--- src/rtl/ncs_input_conditioner_if.sv ---
`default_nettype none
// ============================================================================
// Module   : ncs_input_conditioner_if
// Brief    : Sample in/out handshake bundle for the input conditioner.
// Revision : 1.0 - initial release
// ============================================================================
interface ncs_input_conditioner_if;
  logic        in_valid;
  logic [15:0] in_data;
  logic        in_ready;
  logic [15:0] out_data;
  logic        out_valid;
  logic        out_ready;

  modport master (
    output in_valid, in_data, out_ready,
    input  in_ready, out_data, out_valid
  );

  modport slave (
    input  in_valid, in_data, out_ready,
    output in_ready, out_data, out_valid
  );
endinterface
`default_nettype wire

--- src/rtl/ncs_input_conditioner.sv ---
`default_nettype none
// ============================================================================
// Module   : ncs_input_conditioner
// Brief    : Input FIFO, 16-sample DC calibration, then DC removal with
//            slow tracking and saturating output.
// Revision : 1.0 - initial release
// ============================================================================
module ncs_input_conditioner #(
  parameter int DEPTH       = 4,
  parameter int TRACK_SHIFT = 6
) (
  input  logic                    clk,
  input  logic                    rst,
  ncs_input_conditioner_if.slave  bus,
  output logic [1:0]              state,
  output logic                    sat_flag
);

  localparam int c_aw = (DEPTH > 1) ? $clog2(DEPTH) : 1;
  localparam int c_cw = $clog2(DEPTH + 1);
  localparam logic [c_cw-1:0] c_full    = c_cw'(DEPTH);
  localparam logic [c_aw-1:0] c_ptr_one = c_aw'(1);
  localparam logic [c_cw-1:0] c_cnt_one = c_cw'(1);

  localparam logic [1:0] c_idle  = 2'b00;
  localparam logic [1:0] c_calib = 2'b01;
  localparam logic [1:0] c_run   = 2'b10;

  logic [15:0]      r_mem [DEPTH];
  logic [c_aw-1:0]  r_wr_ptr;
  logic [c_aw-1:0]  r_rd_ptr;
  logic [c_cw-1:0]  r_count;
  logic             r_live;
  logic [1:0]       r_state;
  logic [19:0]      r_acc;
  logic [3:0]       r_cal_cnt;
  logic [15:0]      r_dc;
  logic [15:0]      r_out_data;
  logic             r_out_valid;
  logic             r_sat;

  logic               w_in_ready;
  logic               w_empty;
  logic               w_push;
  logic               w_pop;
  logic [15:0]        w_sample;
  logic [19:0]        w_acc_next;
  logic signed [16:0] w_diff;
  logic signed [16:0] w_dc_next;
  logic               w_pos_ovf;
  logic               w_neg_ovf;
  logic [15:0]        w_sat_data;
  logic               w_unused;

  // r_live keeps in_ready low for the whole reset and releases it one edge later
  assign w_in_ready = r_live && (r_count < c_full);
  assign w_empty    = (r_count == '0);
  assign w_push     = bus.in_valid && w_in_ready;
  assign w_sample   = r_mem[r_rd_ptr];

  always_comb begin
    w_pop = 1'b0;
    case (r_state)
      c_calib: w_pop = !w_empty;
      c_run:   w_pop = !w_empty && (!r_out_valid || bus.out_ready);
      default: w_pop = 1'b0;
    endcase
  end

  assign w_acc_next = r_acc + {{4{w_sample[15]}}, w_sample};

  // Both the output and the tracking step use the pre-update dc
  assign w_diff    = $signed({w_sample[15], w_sample}) - $signed({r_dc[15], r_dc});
  assign w_dc_next = $signed({r_dc[15], r_dc}) + (w_diff >>> TRACK_SHIFT);

  assign w_pos_ovf  = !w_diff[16] &&  w_diff[15];
  assign w_neg_ovf  =  w_diff[16] && !w_diff[15];
  assign w_sat_data = w_pos_ovf ? 16'h7FFF :
                      w_neg_ovf ? 16'h8000 : w_diff[15:0];

  assign w_unused = ^{w_dc_next[16], w_acc_next[3:0]};

  always_ff @(posedge clk) begin
    if (rst && w_push) begin
      r_mem[r_wr_ptr] <= bus.in_data;
    end
  end

  always_ff @(posedge clk) begin
    if (!rst) begin
      r_wr_ptr    <= '0;
      r_rd_ptr    <= '0;
      r_count     <= '0;
      r_live      <= 1'b0;
      r_state     <= c_idle;
      r_acc       <= '0;
      r_cal_cnt   <= '0;
      r_dc        <= '0;
      r_out_data  <= '0;
      r_out_valid <= 1'b0;
      r_sat       <= 1'b0;
    end else begin
      r_live <= 1'b1;

      if (w_push) r_wr_ptr <= r_wr_ptr + c_ptr_one;
      if (w_pop)  r_rd_ptr <= r_rd_ptr + c_ptr_one;
      case ({w_push, w_pop})
        2'b10:   r_count <= r_count + c_cnt_one;
        2'b01:   r_count <= r_count - c_cnt_one;
        default: r_count <= r_count;
      endcase

      case (r_state)
        c_idle: begin
          if (!w_empty) r_state <= c_calib;
        end
        c_calib: begin
          if (w_pop) begin
            r_acc     <= w_acc_next;
            r_cal_cnt <= r_cal_cnt + 4'd1;
            if (r_cal_cnt == 4'd15) begin
              r_dc    <= w_acc_next[19:4];
              r_state <= c_run;
            end
          end
        end
        c_run: begin
          if (w_pop) begin
            r_out_data  <= w_sat_data;
            r_out_valid <= 1'b1;
            r_dc        <= w_dc_next[15:0];
            if (w_pos_ovf || w_neg_ovf) r_sat <= 1'b1;
          end else if (bus.out_ready) begin
            r_out_valid <= 1'b0;
          end
        end
        default: r_state <= c_idle;
      endcase
    end
  end

  assign bus.in_ready  = w_in_ready;
  assign bus.out_data  = r_out_data;
  assign bus.out_valid = r_out_valid;
  assign state         = r_state;
  assign sat_flag      = r_sat;

endmodule
`default_nettype wire

--- src/flat_wrapper.sv ---
// flat-port wrapper written by rule: the top's interface ports become plain ports
module ncs_input_conditioner_flat 
#(
  parameter int DEPTH       = 4,
  parameter int TRACK_SHIFT = 6
)
  (clk, rst, state, sat_flag, bus_in_valid, bus_in_data, bus_out_ready, bus_in_ready, bus_out_data, bus_out_valid);
  ncs_input_conditioner_if bus_i ();
  input  logic clk;
  input  logic rst;
  output logic [1:0] state;
  output logic sat_flag;
  input wire logic [$bits(bus_i.in_valid)-1:0] bus_in_valid;
  input wire logic [$bits(bus_i.in_data)-1:0] bus_in_data;
  input wire logic [$bits(bus_i.out_ready)-1:0] bus_out_ready;
  output wire logic [$bits(bus_i.in_ready)-1:0] bus_in_ready;
  output wire logic [$bits(bus_i.out_data)-1:0] bus_out_data;
  output wire logic [$bits(bus_i.out_valid)-1:0] bus_out_valid;
  assign bus_i.in_valid = bus_in_valid;
  assign bus_i.in_data = bus_in_data;
  assign bus_i.out_ready = bus_out_ready;
  assign bus_in_ready = bus_i.in_ready;
  assign bus_out_data = bus_i.out_data;
  assign bus_out_valid = bus_i.out_valid;
  ncs_input_conditioner #(.DEPTH(DEPTH), .TRACK_SHIFT(TRACK_SHIFT)) u_core (.clk(clk), .rst(rst), .bus(bus_i), .state(state), .sat_flag(sat_flag));
endmodule
--- config.mk ---
export PLATFORM = asap7
export DESIGN_NAME = ncs_input_conditioner_flat
export DESIGN_NICKNAME = d
export VERILOG_FILES = /design/src/rtl/ncs_input_conditioner_if.sv /design/src/rtl/ncs_input_conditioner.sv /design/src/flat_wrapper.sv
export SDC_FILE = /design/constraint.sdc
export NUM_CORES = 1
export LEC_CHECK = 0
export ABC_AREA = 0
export CORE_UTILIZATION = 40
export CORNER = BC
export CTS_BUF_LIST = BUFx4_ASAP7_75t_R BUFx8_ASAP7_75t_R
export DETAILED_ROUTE_END_ITERATION = 8
export DONT_BUFFER_PORTS = 1
export SKIP_LAST_GASP = 1
export SLEW_MARGIN = 25
export SYNTH_ARGS = -nofsm -noshare
export SYNTH_HDL_FRONTEND = slang
export SYNTH_SLANG_ARGS = --single-unit
--- constraint.sdc ---
# times in ps, capacitances in fF
create_clock -name clk -period 1108 [get_ports clk]
set_input_delay 332.4 -clock clk [delete_from_list [all_inputs] [get_ports clk]]
set_output_delay 332.4 -clock clk [all_outputs]
set_load 1 [all_outputs]
==> flow_summary.toml, run 1 <==
[status]
status = "completed"

[timing]
slew_headroom = 0.290
tns_ps = 0
rsz0062_at_grt = "no"
finClkSkew_ps = 4.29
tightest_slew_ps = 227
setup_ws_ps = 425
fin_crit_ps = 683
final_hold_viol_count = 0
finalCritPeriodShare = 0.617
maxSlewViolCount = 0
holdWs_ps = 36.8
fmax_mhz = 1460
setup_viol_count_final = 0

[route]
routed_via_density = 7.56
drc_errors = 0
wl_m2_um = 1230
drt-pass1-iter-count = 4
vias = 8725
wl_m4_um = 181
antenna_left = 0
routed_wl_um = 2640
drtIter0Drc = 208
routedWlPerCell_um = 2.29
wl_m3_um = 1190

[global_routing]
grt_start_max_net_pins = 67
overflow = 0
grt_pass1_vias = 7789
grt_pass1_wl_um = 4110
grt_usage = 0.0794

[power]
power_frac_seq = 0.270
switchingPower_mw = 0.412
p_int_mw = 0.637
powerDensity_nw_per_um2 = 7750
pwr-share-clk = 0.149
vdd_drop_max_mv = 1.74
pwr-share-comb = 0.581
leakagePower_nw = 89.2
p_sw_frac = 0.393
power_mw = 1.05

[synthesis]
synthesis.area_sq_um = 132
synth_area_leaders = "DFFHQNx1 30%, XNOR2x2 7.7%, AO21x1 7.6%, OA211x2 7.3%, NOR2x1 5.8%"
synth_seq_cells = 134
seq_area_frac_synth = 0.297
yosys_warnings = 1
async_reset_ff_frac = 0
syn_nets = 1075
synth_top_area_frac = 0.297
ys.flop_type = "DFFHQNx1"
netlist_instances = 1049
syn_avg_cell_area_sq_um = 0.126
synth_largest_area_cell = "DFFHQNx1"
synthDistinctLibCells = 47

[critical_path]
crit_family = "compound AO/OA/AOI/OAI gates"
cp_max_fo = 19
crit_arrival_ps = 739
crit_buf_inv = 2
crit_type = "flip-flop to flip-flop"
cpPeakStageDelay_ps = 148
crit_chain = "INVx3, OA211x2, NOR2x1, XNOR2x2, AND4x1, AOI21x1, OAI22x1, OR2x2, MAJx2, MAJx2, INVx1, FAx1, NAND2x1, OA21x2, AOI21x1, AO221x1, OR5x1, AO32x1, AO221x1"
slowest_stage = "FAx1"
end_kind = "flip-flop"
startpoint_type = "flip-flop"
required_ps = 1164

[floorplanning]
die_x_um = 20.1
start_util = 0.408
ioPinCount = 41
coreArea_sq_um = 322
die_h_um = 20.1
row_count = 66
die-area_sq_um = 406

[placed_design]
placed_area_sq_um = 131
gp_congestion = 0.561
place_ws_ps = 425
place_inst = 1122
dp_hpwl_um = 1920
port_buffers = 0

[clock_network]
cts.path.max_buffers = 2
cts_max_level = 4
clk_pin_slew_ps = 13
cts_setup_buffers = 0
cts_hold_buf = 0
ctsResizeCount = 0
cts_root_buffer = "BUFx4"
numCtsBuffers = 17
clock_sinks = 134
insertion_delay_ps = 59
cts_tree = "done"

[run]
cap_violations = 0

[layout]
multiInputGateArea_sq_um = 83.4
final_cell_area_sq_um = 135
final_util = 0.420
area_growth_pct = 2.71
instances_no_fill = 1154
regArea_sq_um = 39.1
nets = 1035
n_antenna_cell = 0
drive_gt1_frac = 0.339
n_fill_cell = 1628

[hold_path]
hold_path.class = "flip-flop to flip-flop"
## power by group through the flow
stage	sequential, mW	clock, mW	combinational, mW
2_1_floorplan	0.276	0	0.575
3_3_place_gp	0.289	0	0.606
3_5_place_dp	0.289	0	0.608
4_1_cts	0.283	0.159	0.609
5_1_grt	0.285	0.164	0.636
6_report	0.283	0.156	0.610
## metal layers
layer,up-vias,track usage,share of wire
M1,3537,-,-
M2,4841,0.205,0.47
M3,310,0.145,0.45
M4,37,0.0225,0.069
M5,0,0.0149,0.014
M6,0,0,0
M7,-,0,0
## flip-flops by register name, summed over array words and instances (netlist names), named ones only
| register | count |
|---|---|
| u_core.r_mem | 64 |
| u_core.r_rd_ptr | 2 |
| u_core.r_acc | 20 |
| u_core.sat_flag | 1 |
| u_core.r_count | 3 |
| u_core.state | 2 |
| u_core.r_live | 1 |
| u_core.r_wr_ptr | 2 |
| u_core.bus.out_valid | 1 |
| u_core.r_cal_cnt | 4 |
| u_core.bus.out_data | 16 |
| u_core.r_dc | 16 |
## Yosys cell counts, types with 18 or more instances
| cell | n |
|---|---|
| OR3x1 | 24 |
| INVx1 | 98 |
| AND3x1 | 30 |
| OA211x2 | 82 |
| AO21x1 | 115 |
| MAJx2 | 22 |
| AND2x2 | 39 |
| XNOR2x2 | 63 |
| NOR2x1 | 87 |
| AOI21x1 | 18 |
| NAND2x1 | 78 |
| OA21x2 | 42 |
| BUFx2 | 52 |
| DFFHQNx1 | 134 |
| OR2x2 | 20 |
| OAI21x1 | 22 |
## area by class of cell
type                       count  share of cell area
inverter                     100              0.0328
tap                          132              0.0285
clock buffer                  19              0.0235
clock inverter                13             0.00873
sequential                   134               0.289
timing repair buffer           2             0.00129
multi-input combinational    754               0.616
## final timing paths
path	start	to	slack (ps)	depth (start not counted)
worst max-delay path	flip-flop	u_core.r_dc[14]	425	19
worst min-delay path	u_core.state[1]	u_core.state[0]	37	1
worst max register to register	flip-flop	u_core.r_dc[14]	425	19
worst min register to register	u_core.state[1]	u_core.state[0]	37	1
## placed cells by master (no fill, tap or decap), types with 6 or more instances in the layout
master / n
FAx1: 6
AOI211x1: 11
MAJx2: 22
OA21x2: 42
OR2x2: 20
OA31x2: 6
OA211x2: 82
NOR2x1: 87
AO21x1: 115
AO211x2: 7
DFFHQNx1: 134
XOR2x2: 15
OR4x1: 6
AND2x2: 39
OR3x1: 24
AND3x1: 30
OAI21x1: 22
AO221x1: 7
INVx1: 98
INVx2: 6
NAND2x1: 78
AOI21x1: 18
AND4x1: 11
XNOR2x2: 63
BUFx8: 17
AO32x1: 6
## kinds of logic (layout without fill, tap and decap cells)
| logic type | Yosys count | count (layout) | synth area share |
|---|---|---|---|
| buf+inv | 161 | 134 | 0.0702 |
| simple gates | 314 | 314 | 0.218 |
| flops | 134 | 134 | 0.297 |
| compound gates | 334 | 334 | 0.289 |
| xor+xnor | 78 | 78 | 0.0950 |
| fa+ha+maj | 28 | 28 | 0.0312 |
No activity file was read; power rests on OpenSTA's default activity.
==> inputs of run 2 (changes only) <==
--- a/config.mk
+++ b/config.mk
@@ -5,7 +5,7 @@
 export SDC_FILE = /design/constraint.sdc
 export NUM_CORES = 1
 export LEC_CHECK = 0
-export ABC_AREA = 0
+export ABC_AREA = 1
 export CORE_UTILIZATION = 40
 export CORNER = BC
 export CTS_BUF_LIST = BUFx4_ASAP7_75t_R BUFx8_ASAP7_75t_R
==> constraint.sdc (replaced) <==
# times in ps, capacitances in fF
create_clock -name clk -period 630 [get_ports clk]
set_input_delay 189 -clock clk [delete_from_list [all_inputs] [get_ports clk]]
set_output_delay 189 -clock clk [all_outputs]
set_load 1 [all_outputs]
==> run 2 against run 1 <==
Sequential share of layout area shrank 4.7 points. Final area grew 19%. Synthesized area increased by 19%. Worst hold slack better by 2.5 ps. Flip-flop and latch count unchanged. Synthesized cell count increased by 27%. Total power up 39%. Largest cell class unchanged. Highest routed layer unchanged.
==> flow_summary.toml, run 2 <==
[placed_design]
placed_area_sq_um = 156
dp_hpwl_um = 2780
place_inst = 1437
gp_congestion = 0.623
place_ws_ps = 70.4
port_buffers = 0

[synthesis]
ys.flop_type = "DFFHQNx1"
synth.most_common_cell = "INVx1"
async_reset_ff_frac = 0
netlist_instances = 1336
synth_area_leaders = "DFFHQNx1 25%, OAI21x1 10%, NOR2x1 9.2%, AOI21x1 8.9%, NAND2x1 7.3%"
synth_largest_area_cell = "DFFHQNx1"
seq_area_frac_synth = 0.250
synthesis.area_sq_um = 156
synthDistinctLibCells = 39
yosys-top-cells-count = "182 x INVx1, 164 x NOR2x1, 134 x DFFHQNx1, 134 x OAI21x1, 130 x NAND2x1"
yosys_warnings = 1
synth_seq_cells = 134
syn_avg_cell_area_sq_um = 0.117
syn_nets = 1362
synth_top_area_frac = 0.250

[timing]
fin_crit_ps = 575
setup_ws_ps = 55.5
rsz0062_at_grt = "no"
finalCritPeriodShare = 0.912
holdWs_ps = 39.3
maxSlewViolCount = 0
final_hold_viol_count = 0
fmax_mhz = 1740
tightest_slew_ps = 217
setup_viol_count_final = 0
slew_headroom = 0.323
tns_ps = 0
finClkSkew_ps = 8.04

[critical_path]
slowest_stage = "FAx1"
end_kind = "flip-flop"
cp_max_fo = 19
cpPeakStageDelay_ps = 82
required_ps = 679
crit_type = "flip-flop to flip-flop"
crit_family = "simple AND/OR/NAND/NOR gates"
crit_arrival_ps = 623
cpMostUsedCell = "NAND2x1"
crit_buf_inv = 4
crit_chain = "BUFx6f, BUFx3, AO21x1, NOR2x1, OAI21x1, NAND2x1, NOR2x1, NAND2x1, NOR2x1, NAND2x2, NAND2x1, AO32x1, INVx2, FAx1, XNOR2x2, INVx1, AOI21x1, NAND2x1, OA21x2, XOR2x1, AO21x1, AOI21x1"
startpoint_type = "flip-flop"

[layout]
reg_top3 = "u_core.r_mem: 64 flops, u_core.r_acc: 20 flops"
drive_gt1_frac = 0.180
final_util = 0.422
nets = 1338
largest_register_ffs = 64
instances_no_fill = 1469
layout_commonest_cell = "INVx1"
n_antenna_cell = 0
top_register = "u_core.r_mem"
final_cell_area_sq_um = 162
area_growth_pct = 3.31
layout_common_cells = "182 x INVx1, 164 x NOR2x1, 134 x OAI21x1"

[route]
routedWlPerCell_um = 2.37
routed_via_density = 7.32
drtIter0Drc = 124
vias = 10752
routed_wl_um = 3480
drt-pass1-iter-count = 3
drc_errors = 0
antenna_left = 0

[hold_path]
hold_path.class = "flip-flop to flip-flop"

[floorplanning]
row_count = 72
die_x_um = 21.8
die_h_um = 21.8
die-area_sq_um = 474
ioPinCount = 41
coreArea_sq_um = 383
start_util = 0.408

[clock_network]
cts_tree = "done"
insertion_delay_ps = 65
cts_hold_buf = 0
numCtsBuffers = 17
cts_setup_buffers = 0
cts_root_buffer = "BUFx4"
ctsResizeCount = 0
cts_max_level = 4
clk_pin_slew_ps = 15
clock_sinks = 134
cts.path.max_buffers = 2

[global_routing]
grt_usage = 0.0894
grt_pass1_wl_um = 5290
grt_pass1_vias = 9359
overflow = 0
grt_start_max_net_pins = 52

[status]
status = "completed"

[power]
vdd_drop_max_mv = 2.56
power_mw = 1.46
powerDensity_nw_per_um2 = 9010
leakagePower_nw = 102

[run]
cap_violations = 0
run 2: cell count changes in the layout (fill, tap and decap cells not counted), sizes merged, moves of 13 or more:
| cell | change |
|---|---|
| OAI21 | +112 |
| AOI21 | +101 |
| INV | +91 |
| NOR2 | +88 |
| OA211 | -77 |
| NAND2 | +68 |
| XNOR2 | -43 |
| OR3 | -25 |
| MAJ | -19 |
| OR2 | -18 |
| AOI221 | +16 |
| OA21 | +13 |
run 2: final timing paths:
check,start,endpoint,slack [ps],cells past startpoint
max,flip-flop,u_core.r_dc[10],55,22
min,u_core.r_cal_cnt[1],u_core.r_cal_cnt[1],39,1
max reg2reg,flip-flop,u_core.r_dc[10],55,22
min reg2reg,u_core.r_cal_cnt[1],u_core.r_cal_cnt[1],39,1
run 2: power breakdown:
group	switching, mW	internal [mW]	leakage, nW
Sequential	0.0332	0.380	21.2
Clock	0.164	0.141	3.90
Combinational	0.460	0.278	77.3
Total	0.657	0.798	102
run 2: cell type report:
cell class / count / area [sq um]
multi-input combinational: 955 / 103
inverter: 192 / 8.65
timing repair buffer: 12 / 1.17
fill: 1945 / 222
clock buffer: 17 / 2.90
tap: 144 / 4.20
clock inverter: 15 / 2.54
sequential: 134 / 39.1
run 2: logic make-up after synthesis:
logic type	Yosys count	synth area share
compound gates	466	0.332
fa+ha+maj	9	0.0104
flops	134	0.250
simple gates	436	0.271
buf+inv	247	0.0914
xor+xnor	44	0.0452
run 2: layer usage:
| metal | wire [um] | vias to the layer above | track usage | share of wire |
|---|---|---|---|---|
| M7 | 0 | - | 0 | 0 |
| M6 | 0 | 0 | 0 | 0 |
| M5 | 50 | 0 | 0.0179 | 0.014 |
| M4 | 257 | 33 | 0.0227 | 0.074 |
| M3 | 1620 | 425 | 0.167 | 0.46 |
| M2 | 1550 | 5989 | 0.228 | 0.45 |
| M1 | - | 4305 | - | - |
